[src/rtl/inst_sram_arb.sv]
// Arbiter between instruction fetch (reads) and the program loader (writes)
// sharing a single inst_sram. Round-robin on contention; the loader lock excludes fetch.
module inst_sram_arb #(
    parameter int DEPTH = 128,
    parameter int AW    = 64
) (
    input  logic          clk,
    input  logic          reset,

    input  logic          fe_req,
    input  logic [AW-1:0] fe_addr,
    output logic          fe_gnt,
    output logic          fe_rvalid,
    output logic [31:0]   fe_rdata,
    output logic          fe_err,

    input  logic          ld_lock,
    input  logic          ld_req,
    input  logic [AW-1:0] ld_addr,
    input  logic [31:0]   ld_wdata,
    output logic          ld_gnt,
    output logic          ld_err,
    output logic [15:0]   ld_count,

    output logic          inst_sram_en,
    output logic          inst_sram_wen,
    output logic [AW-1:0] inst_sram_addr,
    output logic [AW-1:0] inst_sram_waddr,
    output logic [31:0]   inst_sram_wdata,
    input  logic [31:0]   inst_sram_rdata
);

    typedef enum logic {
        GNT_FE = 1'b0,
        GNT_LD = 1'b1
    } grant_e;

    localparam logic [AW-1:0] DEPTH_W = AW'(DEPTH);

    grant_e        last_grant_q, last_grant_d;
    logic          fe_rvalid_q, fe_rvalid_d;
    logic          fe_err_q, fe_err_d;
    logic [31:0]   fe_rdata_q, fe_rdata_d;
    logic          ld_err_q, ld_err_d;
    logic [15:0]   ld_count_q, ld_count_d;

    logic [AW-1:0] fe_idx, ld_idx;
    logic          fe_ok, ld_ok;
    logic          fe_gnt_c, ld_gnt_c;

    assign fe_idx = fe_addr >> 2;
    assign ld_idx = ld_addr >> 2;
    assign fe_ok  = (fe_addr[1:0] == 2'b00) && (fe_idx < DEPTH_W);
    assign ld_ok  = (ld_addr[1:0] == 2'b00) && (ld_idx < DEPTH_W);

    // On contention the side that did not win the most recent grant goes next.
    always_comb begin
        fe_gnt_c     = 1'b0;
        ld_gnt_c     = 1'b0;
        last_grant_d = last_grant_q;
        if (!reset) begin
            if (ld_lock) begin
                ld_gnt_c = ld_req;
            end else if (fe_req && ld_req) begin
                if (last_grant_q == GNT_FE) ld_gnt_c = 1'b1;
                else                        fe_gnt_c = 1'b1;
            end else begin
                fe_gnt_c = fe_req;
                ld_gnt_c = ld_req;
            end
        end
        if (fe_gnt_c)      last_grant_d = GNT_FE;
        else if (ld_gnt_c) last_grant_d = GNT_LD;
    end

    always_comb begin
        fe_rvalid_d = fe_gnt_c;
        fe_err_d    = fe_gnt_c && !fe_ok;
        fe_rdata_d  = fe_rdata_q;
        if (fe_gnt_c) fe_rdata_d = fe_ok ? inst_sram_rdata : 32'h0;
        ld_err_d    = ld_gnt_c && !ld_ok;
        ld_count_d  = ld_count_q;
        if (ld_gnt_c && ld_ok && (ld_count_q != 16'hFFFF)) ld_count_d = ld_count_q + 16'd1;
    end

    always_ff @(posedge clk) begin
        if (reset) begin
            last_grant_q <= GNT_FE;
            fe_rvalid_q  <= 1'b0;
            fe_err_q     <= 1'b0;
            fe_rdata_q   <= 32'h0;
            ld_err_q     <= 1'b0;
            ld_count_q   <= 16'h0;
        end else begin
            last_grant_q <= last_grant_d;
            fe_rvalid_q  <= fe_rvalid_d;
            fe_err_q     <= fe_err_d;
            fe_rdata_q   <= fe_rdata_d;
            ld_err_q     <= ld_err_d;
            ld_count_q   <= ld_count_d;
        end
    end

    assign fe_gnt = fe_gnt_c;
    assign ld_gnt = ld_gnt_c;

    // Masking with reset kills a response pulse still in flight when reset arrives.
    assign fe_rvalid = fe_rvalid_q && !reset;
    assign fe_err    = fe_err_q && !reset;
    assign fe_rdata  = reset ? 32'h0 : fe_rdata_q;
    assign ld_err    = ld_err_q && !reset;
    assign ld_count  = reset ? 16'h0 : ld_count_q;

    assign inst_sram_en    = fe_gnt_c && fe_ok;
    assign inst_sram_addr  = inst_sram_en ? fe_idx : '0;
    assign inst_sram_wen   = ld_gnt_c && ld_ok;
    assign inst_sram_waddr = inst_sram_wen ? ld_idx : '0;
    assign inst_sram_wdata = inst_sram_wen ? ld_wdata : 32'h0;

endmodule

[config.mk]
export PLATFORM = ihp-sg13g2
export DESIGN_NAME = inst_sram_arb
export DESIGN_NICKNAME = d
export VERILOG_FILES = /design/src/rtl/inst_sram_arb.sv
export SDC_FILE = /design/constraint.sdc
export NUM_CORES = 1
export LEC_CHECK = 0
export ABC_CLOCK_PERIOD_IN_PS = 1470
export BUFFER_PORTS_ARGS = -buffer_cell sg13g2_buf_2
export CAP_MARGIN = 20
export CORE_ASPECT_RATIO = 1.5
export CORE_MARGIN = 17
export CORE_UTILIZATION = 36
export CTS_CLUSTER_SIZE = 6
export DETAILED_ROUTE_END_ITERATION = 7
export PLACE_DENSITY_LB_ADDON = 0.3
export SYNTH_ARGS = -nofsm -noshare
export SYNTH_HDL_FRONTEND = slang
export SYNTH_SLANG_ARGS = --single-unit
export TNS_END_PERCENT = 100
[constraint.sdc]
create_clock -name clk -period 1.47 [get_ports clk]
set_clock_uncertainty 0.2 [all_clocks]
set_input_delay 0.0735 -clock clk [delete_from_list [all_inputs] [get_ports clk]]
set_output_delay 0.0735 -clock clk [all_outputs]
set_load 0.02 [all_outputs]
# After elaboration in Yosys (flattened, before gate mapping)

Cells that the tools add are included.

Magnitude comparators: 2
Shifts and indexed selects: 0
Multiplexer cells: 14
$mul: 0
$add $sub $neg: 1
Equal/unequal tests: 1
Bitwise logic cells: 0
Reduce and logical (&&, ||, !) cells: 17
Divide/modulo/power cells: 0

Operator list:

| kind                                                                           | number |
|---|---|
| 62-bit by 8-bit less-than comparator with 1-bit output (second input constant) | 2 |
| 62-bit two-way mux                                                             | 2 |
| 32-bit two-way mux                                                             | 3 |
| 16-bit by 1-bit adder with 16-bit output (second input constant)               | 1 |
| 16-bit two-way mux                                                             | 1 |
| 16-bit != test (second input constant)                                         | 1 |
| 1-bit logical AND                                                              | 11 |
| 1-bit two-way mux                                                              | 8 |
| 2-bit logical NOT                                                              | 2 |
| 1-bit logical NOT                                                              | 3 |
| 2-bit OR reduction                                                             | 1 |

Memories kept: 0
Bits in registers: 52
Bits in read-only memories: 0
Bits in latches: 0
RAM bits: 0

# Longest topological paths before layout

Gate-level depths: netlist of the first run.

Word-level depth: 6
Depth in mapped cells: 7
Mapped depth without buffers: 6

# Worst setup path after synthesis of the first run

No wires, ideal clock.

Kind: input to register
From: input ld_addr[61]
To: register ld_count_q[5]
Slack: 0.000 ns
Cell stages on the path: 6
Data arrival time: 1.148 ns
Cell sequence: nor4_2 -> nand4_1 -> or4_1 -> buf_4 -> nor4_2 -> mux2_1

Cells in the longest elaborated chain, start to end: 4

RTL lines:

| item                                                   | line | RTL |
|---|---|---|
| from (decl)                                            | 19   | `input logic [AW-1:0] ld_addr,` |
| 62-bit by 8-bit less-than comparator with 1-bit output | 54   | `assign ld_ok = (ld_addr[1:0] == 2'b00) && (ld_idx < DEPTH_W);` |
| 1-bit logical AND                                      | 54   |  |
| 1-bit logical AND (2 in series)                        | 83   | `if (ld_gnt_c && ld_ok && (ld_count_q != 16'hFFFF)) ld_count_d = ld_count_q + 16'd1;` |
| to (signal assigned)                                   | 100  | `ld_count_q <= ld_count_d;` |
| to (decl)                                              | 45   | `logic [15:0] ld_count_q, ld_count_d;` |

Every way passes these cells.
A chain may end at the register's enable or synchronous reset.

# Final worst setup path of the first run

From: input ld_addr[15]
To: output inst_sram_wdata[6]

Cells in the longest elaborated chain, start to end: 4

RTL lines:

| item                                                   | line | RTL |
|---|---|---|
| 62-bit by 8-bit less-than comparator with 1-bit output | 54   |  |
| 1-bit logical AND                                      | 54   |  |
| 1-bit logical AND                                      | 116  | `assign inst_sram_wen = ld_gnt_c && ld_ok;` |
| 32-bit two-way mux                                     | 118  | `assign inst_sram_wdata = inst_sram_wen ? ld_wdata : 32'h0;` |
| to (decl)                                              | 29   | `output logic [31:0] inst_sram_wdata,` |

Every way passes these cells.

==> results of run 1 <==
[final cells by class]
cell class                 count  area, µm²
clock buffer                   9      212.3
multi-input combinational    290       2992
fill                         896       6084
tie                          166       1205
clock inverter                 4      21.77
sequential                    52       2547
timing repair buffer         410       4732
inverter                      42      228.6
[worst register-to-register path: cells and delay by family (launching register included)]
kind / cells / stage delay [ns]
buf+inv: 2 / 0.19
flops: 1 / 0.18
mux: 1 / 0.18
simple gates: 4 / 0.59
[cell families after synthesis]
group	Yosys count	synth area share [%]
AOI/OAI and AO/OA	41	5.793
other	2	0.2166
DFF	52	38.01
buffers and inverters	176	19.44
muxes	10	2.707
and+or+nand+nor	239	33.84
[layout by cell type (no fill, tap or decap), types with 5 or more instances in the layout]
cell type and n:
nand4_1 11, inv_1 46, and3_1 10, nor4_1 21, tiehi 52, dlygate4sd3_1 34, nor2_1 23, and2_1 28
dfrbpq_1 52, buf_1 52, nor3_1 7, buf_2 264, nand3_1 8, buf_8 61, nand2_1 41, nor4_2 14
mux2_1 10, nor3_2 6, o21ai_1 35, and2_2 11, nor2b_1 46, buf_4 5, tielo 114
[flip-flops by register name (all words and copies together) (netlist names)]
name and count:
fe_rdata_q 32, ld_err_q 1, last_grant_q 1, fe_err_q 1
fe_rvalid_q 1, ld_count_q 16
[metal layers]
metal   wire length, µm  share of wire (%)  global-route usage [%]  up-vias
Metal3            10940                 43                   17.31      109
Metal2            13740                 54                   28.28     1904
Metal4              681                2.7                  0.1131        0
Metal5                0                  0                       0        -
Metal1                -                  -                       -     2364
[worst max path at each step]
stage	from	endpoint	slack [ns]	cells past startpoint
floorplan	ld_addr[24]	ld_count_q[5]$_SDFFE_PP0P_	0.003	6
global placement	ld_addr[15]	ld_count_q[10]$_SDFFE_PP0P_	-0.12	8
detailed placement	ld_addr[15]	ld_count_q[11]$_SDFFE_PP0P_	-0.13	8
CTS	ld_addr[27]	inst_sram_wdata[7]	-0.01	10
global route	ld_addr[27]	inst_sram_wdata[6]	-0.11	10
finish	ld_addr[15]	inst_sram_wdata[6]	-0.03	10
[report_power, final]
group | internal, W | total [W] | switching [W]
logic | 0.000219 | 0.000488 | 0.000269
clock network | 0.000459 | 0.000824 | 0.000365
registers | 0.00192 | 0.00192 | 0.00000125
[what timing repair did]
action | 4_1_cts | 5_1_grt
hold endpoints to repair | 35 | 0
pin swaps | 37 | 29
hold buffers | 35 | 0
gates resized for setup | 47 | 40
setup buffers | 8 | 14
setup endpoints to repair | 38 | 60
[per-stage QoR]
step	std cells	worst slack, ns
after floorplan	684	0.002551
after global placement	913	-0.1233
after detailed placement	913	-0.1324
after CTS	969	-0.01353
after global routing	973	-0.1118
final	973	-0.03038
==> flow_summary.json, run 1 <==
{
  "vias_per_cell": 4.498,
  "fin_crit_ns": 1.500,
  "numCtsBuffers": 9,
  "whs_ns": 0.02488,
  "finalSetupTns_ns": -0.6107,
  "synth.most_common_cell": "buf_1",
  "min_from": "reset",
  "timing.rr.end": "ld_count_q[10]$_SDFFE_PP0P_",
  "drc_errors": 0,
  "slowest_stage": "or4_1",
  "tightestPinTransition_ns": 0.2301,
  "clkSinkCount": 52,
  "setup_slack_ns": -0.03038,
  "r2r_cells": 7,
  "total_power_w": 0.003233,
  "ys_types": 29,
  "cts_root_buf": "buf_8",
  "cp_top_family": "simple AND/OR/NAND/NOR gates",
  "drtPass1Iterations": 5,
  "drive_gt1_share_pct": 37.82,
  "hold_path.class": "input pin to register",
  "routed_wl_mm": 25.36,
  "r2r_setup_slack_ns": 0.02,
  "grt_pass1_vias": 4623,
  "setup_viol": 38,
  "ant_nets": 0,
  "grt.total_usage_pct": 11.05,
  "status": "finished, violations left",
  "hold_path_depth": 3,
  "dieWidth_um": 145.4,
  "cap_viol_max_count": 0,
  "hold_violations": 0,
  "ys_warn_count": 1,
  "synth_area_um2": 6702,
  "ys_ff_latch": 52,
  "ys.flop_type": "dfrbpq_1",
  "crit_chain": "buf_16 > nor4_2 > nand4_1 > or4_1 > buf_8 > nor2_2 > buf_8 > buf_8 > and2_1 > buf_8",
  "grt.overflow.total": 0,
  "grt_pass1_wl_mm": 35.07,
  "area_growth_pct": 78.13,
  "fin_crit_sh_pct": 102.1,
  "fp-row-count": 43,
  "arrival_ns": 1.23,
  "diodes": 0,
  "taps": 0,
  "netlist_instances": 520,
  "synth_top_area_share_pct": 38.01,
  "synthTopCellsByCount": "124 x buf_1, 52 x dfrbpq_1, 47 x nor2b_1",
  "io-pin-count": 412,
  "ys_top_cells_by_area": "dfrbpq_1 38%, buf_1 13%, nor2b_1 6.4%",
  "fin_nets": 1168,
  "yosysSeqAreaShare_pct": 38.01,
  "antenna_found_initial": 0,
  "clock_latency_ns": 0.18,
  "violations": "setup timing",
  "die_h_um": 201.1,
  "route.detailed.wl_per_inst_um": 26.06,
  "crit_top_cell": "buf_8",
  "critPathMaxFanout": 8,
  "final_util_pct": 66.24,
  "critPathKind": "input pin to output port",
  "grt_setup_unrepaired": "yes",
  "avgSynthCellArea_um2": 12.89,
  "max_slew_margin_pct": 90.82,
  "gp_congestion": 0.6779,
  "fin_area_um2": 11940,
  "leakage_nw": 488.4,
  "clkTransAtPathRegs_ns": 0.03,
  "synth_area_leader_cell": "dfrbpq_1",
  "timing.rr.start": "ld_count_q[3]$_SDFFE_PP0P_",
  "max_stage_delay_ns": 0.25,
  "drt_iter0_markers": 193,
  "crit_buf_inv": 5,
  "num_vias": 4377,
  "powerDensity_nw_per_um2": 270.8,
  "core_um2": 18020,
  "clk_path_buf_depth": 2,
  "required_ns": 1.20,
  "start_util_pct": 37.19,
  "cts_tree": "built",
  "ir_drop_v": 0.003583,
  "cp-start-kind": "input pin",
  "port_buffers": 297,
  "place_area_um2": 10110,
  "htreeDepth": 3,
  "crit_path_end_kind": "output port",
  "slew_violations": 0,
  "grt_max_degree": 9,
  "holdPathEnd": "ld_count_q[6]$_SDFFE_PP0P_",
  "drv_fanout": 0,
  "hpwl_mm": 20.27,
  "dieArea_um2": 29240,
  "fmax_ghz": 0.6665
}
(Power assumes the default switching activity.)
==> inputs of run 2 (changes only) <==
--- a/config.mk
+++ b/config.mk
@@ -11,6 +11,7 @@
 export CORE_ASPECT_RATIO = 1.5
 export CORE_MARGIN = 17
 export CORE_UTILIZATION = 36
+export CTS_BUF_LIST = sg13g2_buf_4
 export CTS_CLUSTER_SIZE = 6
 export DETAILED_ROUTE_END_ITERATION = 7
 export PLACE_DENSITY_LB_ADDON = 0.3
==> run 2 against run 1 <==
Compared with the run above:
- the flow still finishes with violations (setup timing)
- fmax down 1.5%
- critical path type unchanged
- worst setup slack got worse by 0.022 ns
- combinational power rose by 2%
==> flow_summary.json, run 2 (synthesis gave the netlist of run 1 again) <==
{
  "wl_metal4_um": 564,
  "highest_layer": "Metal4",
  "final_common_cell": "buf_2",
  "final_util_pct": 66.19,
  "crit_path_end_kind": "output port",
  "io-pin-count": 412,
  "diodes": 0,
  "fp-row-count": 43,
  "critPathKind": "input pin to output port",
  "slew_violations": 0,
  "drv_fanout": 0,
  "metal2_length_mm": 13.87,
  "multi_input_area_um2": 2988,
  "drive_gt1_share_pct": 37.39,
  "grt_pass1_wl_mm": 35.46,
  "whs_ns": 0.01250,
  "final_cell_mix": "266 x buf_2, 114 x tielo, 54 x buf_1",
  "grt.total_usage_pct": 11.18,
  "clkSinkCount": 52,
  "drc_errors": 0,
  "gp_congestion": 0.6779,
  "dieArea_um2": 29240,
  "grt.overflow.total": 0,
  "fin_crit_ns": 1.523,
  "max_slew_margin_pct": 91.78,
  "fillers": 892,
  "hpwl_mm": 20.27,
  "reg_top3": "fe_rdata_q (32), ld_count_q (16)",
  "drt_iter0_markers": 248,
  "largest_reg_flops": 32,
  "htreeDepth": 3,
  "clock_latency_ns": 0.25,
  "powerDensity_nw_per_um2": 249.1,
  "clkTransAtPathRegs_ns": 0.05,
  "seq_area_um2": 2547,
  "critPathMaxFanout": 8,
  "ir_drop_v": 0.003302,
  "fin_area_um2": 11930,
  "fin_nets": 1174,
  "arrival_ns": 1.25,
  "die_h_um": 201.1,
  "largest_register": "fe_rdata_q",
  "taps": 0,
  "place_area_um2": 10110,
  "numCtsBuffers": 9,
  "num_vias": 4427,
  "route.detailed.wl_per_inst_um": 26.03,
  "cap_viol_max_count": 0,
  "clk_path_buf_depth": 2,
  "antenna_found_initial": 0,
  "grt_max_degree": 9,
  "area_growth_pct": 77.99,
  "routed_wl_mm": 25.48,
  "dieWidth_um": 145.4,
  "cts_tree": "built",
  "setup_viol": 38,
  "grt_pass1_vias": 4649,
  "cp-start-kind": "input pin",
  "core_um2": 18020,
  "hold_violations": 0,
  "hold_path.class": "input pin to register",
  "tightestPinTransition_ns": 0.2061,
  "start_util_pct": 37.19,
  "port_buffers": 297,
  "fin_crit_sh_pct": 103.6,
  "grt_setup_unrepaired": "yes",
  "fmax_ghz": 0.6567,
  "violations": "setup timing",
  "ant_nets": 0,
  "leakage_nw": 488.2,
  "wl_metal3_mm": 11.05,
  "r2r_setup_slack_ns": 0,
  "status": "finished, violations left",
  "required_ns": 1.20,
  "drtPass1Iterations": 4,
  "cts_root_buf": "buf_4",
  "setup_slack_ns": -0.05281,
  "vias_per_cell": 4.522,
  "finalSetupTns_ns": -1.267
}
-- run 2: cell types whose count changed in the layout (fill, tap and decap cells not counted), sizes merged --
cell         before  now
dlygate4sd3      34   40
buf             384  385
dlygate4sd2       1    0
-- run 2: report_power, final --
part | switching [W] | internal [W]
registers | 0.00000129 | 0.00191
logic | 0.000270 | 0.000228
clock network | 0.000329 | 0.000234
total | 0.000600 | 0.00237
-- run 2: worst max-delay path: stages --
cell,delay [ns]
buf_16,0.06
nor4_2,0.14
nand4_1,0.19
or4_1,0.30
nor2_2,0.09
buf_8,0.11
buf_8,0.08
and2_1,0.11
buf_8,0.09
-- run 2: repair_timing --
item,in CTS,in global routing
endpoints found under the hold margin,39,0
hold buffers,40,0
gates resized for setup,48,38
endpoints found under the setup margin,38,57
pin swaps,37,22
setup buffers,11,11
-- run 2: layout make-up --
class	instances	share of cell area, %
Inverter	42	1.916
Tie cell	166	10.10
Timing Repair Buffer	416	40.30
Sequential cell	52	21.35
Multi-Input combinational cell	290	25.05
Clock inverter	4	0.1825
Clock buffer	9	1.095
-- run 2: final timing paths --
path / start / endpoint / cells after the start
max reg2reg: ld_count_q[3]$_SDFFE_PP0P_ / ld_count_q[12]$_SDFFE_PP0P_ / 7
min: reset / fe_rdata_q[5]$_SDFFE_PP0P_ / 5
max: ld_addr[15] / inst_sram_waddr[2] / 9
min reg2reg: fe_rdata_q[23]$_SDFFE_PP0P_ / fe_rdata_q[23]$_SDFFE_PP0P_ / 2
-- run 2: per-layer routing --
metal / GRT usage (%) / vias up
Metal1: - / 2381
Metal2: 29.02 / 1957
Metal3: 17.29 / 89
Metal4: 0 / 0
Metal5: 0 / -
-- run 2: metrics by stage --
stage / total power, W / cells / worst slack, ns
5_1_grt: 0.003081 / 979 / -0.1345
3_5_place_dp: 0.002324 / 913 / -0.1324
3_3_place_gp: 0.002321 / 913 / -0.1233
2_1_floorplan: 0.002185 / 684 / 0.002551
4_1_cts: 0.002955 / 977 / -0.01268
6_report: 0.002972 / 979 / -0.05281
==> inputs of run 3 (changes only) <==
--- a/config.mk
+++ b/config.mk
@@ -5,7 +5,7 @@
 export SDC_FILE = /design/constraint.sdc
 export NUM_CORES = 1
 export LEC_CHECK = 0
-export ABC_CLOCK_PERIOD_IN_PS = 1470
+export ABC_CLOCK_PERIOD_IN_PS = 1360
 export BUFFER_PORTS_ARGS = -buffer_cell sg13g2_buf_2
 export CAP_MARGIN = 20
 export CORE_ASPECT_RATIO = 1.5
==> constraint.sdc (replaced) <==
create_clock -name clk -period 1.36 [get_ports clk]
set_clock_uncertainty 0.2 [all_clocks]
set_input_delay 0.068 -clock clk [delete_from_list [all_inputs] [get_ports clk]]
set_output_delay 0.068 -clock clk [all_outputs]
set_load 0.02 [all_outputs]
==> run 3 against run 2 <==
Compared with the run above:
- critical path depth shrank 2
- hold slack better by 0.014 ns
- non-clock buffer count fell by 2
- sequential cell count stayed put
- the run still ends with setup timing unresolved
- sequential share of layout area shrank 0.34 points
- register-to-register slack worse by 0.12 ns
==> flow_summary.json, run 3 (synthesis gave the netlist of run 1 again) <==
{
  "fp-row-count": 43,
  "tightestPinTransition_ns": 0.1935,
  "critPathKind": "register to register",
  "area_growth_pct": 81.38,
  "core_um2": 18020,
  "fin_crit_ns": 1.477,
  "reg_top3": "fe_rdata_q (32), ld_count_q (16)",
  "hpwl_mm": 20.35,
  "num_vias": 4458,
  "antenna_found_initial": 0,
  "drv_fanout": 0,
  "cp-start-kind": "register",
  "crit_chain": "and4_2 > buf_2 > and3_1 > nand3_1 > buf_1 > nand3b_1 > a21oi_2",
  "htreeDepth": 3,
  "drc_errors": 0,
  "drive_gt1_share_pct": 40.94,
  "die_h_um": 201.1,
  "grt_pass1_wl_mm": 35.20,
  "slowest_stage": "and4_2",
  "route.detailed.wl_per_inst_um": 26.29,
  "grt_setup_unrepaired": "yes",
  "clkSinkCount": 52,
  "diodes": 0,
  "routed_wl_mm": 25.69,
  "violations": "setup timing",
  "arrival_ns": 1.39,
  "dieWidth_um": 145.4,
  "fin_crit_sh_pct": 108.6,
  "powerDensity_nw_per_um2": 264.8,
  "clock_latency_ns": 0.24,
  "start_util_pct": 37.19,
  "taps": 0,
  "grt_max_degree": 9,
  "grt_pass1_vias": 4572,
  "leakage_nw": 474.3,
  "max_stage_delay_ns": 0.21,
  "crit_path_end_kind": "register",
  "fin_nets": 1172,
  "required_ns": 1.28,
  "port_buffers": 297,
  "clk_path_buf_depth": 2,
  "ant_nets": 0,
  "whs_ns": 0.02680,
  "hold_path.class": "input pin to register",
  "gp_congestion": 0.6474,
  "cts_root_buf": "buf_4",
  "pre_cts_ws_ns": -0.2160,
  "grt.total_usage_pct": 11.09,
  "clkTransAtPathRegs_ns": 0.05,
  "cts_tree": "built",
  "numCtsBuffers": 9,
  "ir_drop_v": 0.003413,
  "drtPass1Iterations": 5,
  "r2r_setup_slack_ns": -0.12,
  "final_cell_mix": "261 x buf_2, 114 x tielo, 62 x buf_8",
  "largest_register": "fe_rdata_q",
  "final_common_cell": "buf_2",
  "drt_iter0_markers": 232,
  "vias_per_cell": 4.563,
  "setup_slack_ns": -0.1168,
  "largest_reg_flops": 32,
  "crit_buf_inv": 2,
  "status": "finished, violations left",
  "io-pin-count": 412,
  "max_slew_margin_pct": 92.28,
  "cap_viol_max_count": 0,
  "dieArea_um2": 29240,
  "fmax_ghz": 0.6771,
  "critPathMaxFanout": 3,
  "slew_violations": 0,
  "cp_top_family": "simple AND/OR/NAND/NOR gates",
  "grt.overflow.total": 0,
  "setup_viol": 48,
  "hold_violations": 0
}
==> run 3: repair_timing <==
item / CTS / global route
hold buffers: 36 / 0
resized for setup: 59 / 61
hold endpoints to repair: 35 / 0
pin swaps: 56 / 31
endpoints found under the setup margin: 52 / 64
setup buffers: 10 / 8
==> run 3: tightest hold or removal path: cells and delay by family <==
family | cells | cell delay, ns
AO/OA/AOI/OAI | 1 | 0.05
buffers and inverters | 2 | 0.15
AND/OR/NAND/NOR | 4 | 0.16
==> run 3: per-stage QoR <==
| stage | total power (W) | TNS (ns) | cell area (µm²) | utilization, % | instances |
|---|---|---|---|---|---|
| floorplan | 0.002363 | -0.2955 | 7914 | - | 684 |
| global placement | 0.002508 | -11.00 | 10100 | 56.04 | 912 |
| detailed placement | 0.002514 | -11.37 | 10100 | 56.04 | 912 |
| CTS | 0.003186 | -3.161 | 11620 | 64.50 | 971 |
| global route | 0.003342 | -8.114 | 12160 | 67.45 | 977 |
| finish | 0.003219 | -3.590 | 12160 | 67.45 | 977 |
==> run 3: area by class of cell <==
| type | instances | area [µm²] |
|---|---|---|
| Inverter | 42 | 228.6 |
| Clock buffer | 9 | 130.6 |
| Fill cell | 884 | 5866 |
| Clock inverter | 4 | 21.77 |
| Sequential cell | 52 | 2555 |
| Tie cell | 166 | 1205 |
| Multi-Input combinational cell | 290 | 3170 |
| Timing Repair Buffer | 414 | 4846 |
==> run 3: final timing paths <==
path | startpoint | end | cells after the start
setup / recovery | ld_count_q[2]$_SDFFE_PP0P_ | ld_count_q[6]$_SDFFE_PP0P_ | 7
hold / removal | fe_addr[59] | fe_rdata_q[21]$_SDFFE_PP0P_ | 7
setup reg to reg | ld_count_q[2]$_SDFFE_PP0P_ | ld_count_q[6]$_SDFFE_PP0P_ | 7
hold reg to reg | fe_rdata_q[21]$_SDFFE_PP0P_ | fe_rdata_q[21]$_SDFFE_PP0P_ | 2
==> run 3: report_power, final <==
part / switching [W] / total, W / internal (W)
Combinational: 0.000300 / 0.000556 / 0.000256
Clock: 0.000342 / 0.000596 / 0.000253
Sequential: 0.00000168 / 0.00207 / 0.00207
Total: 0.000644 / 0.00322 / 0.00257
==> run 3: routing by layer <==
metal / up-vias / part of all wire, % / wire length [µm] / track usage, %
Metal1: 2383 / - / - / -
Metal2: 1943 / 54 / 13990 / 28.83
Metal3: 132 / 42 / 10880 / 16.91
Metal4: 0 / 3.2 / 814 / 0.2586
Metal5: - / 0 / 0 / 0
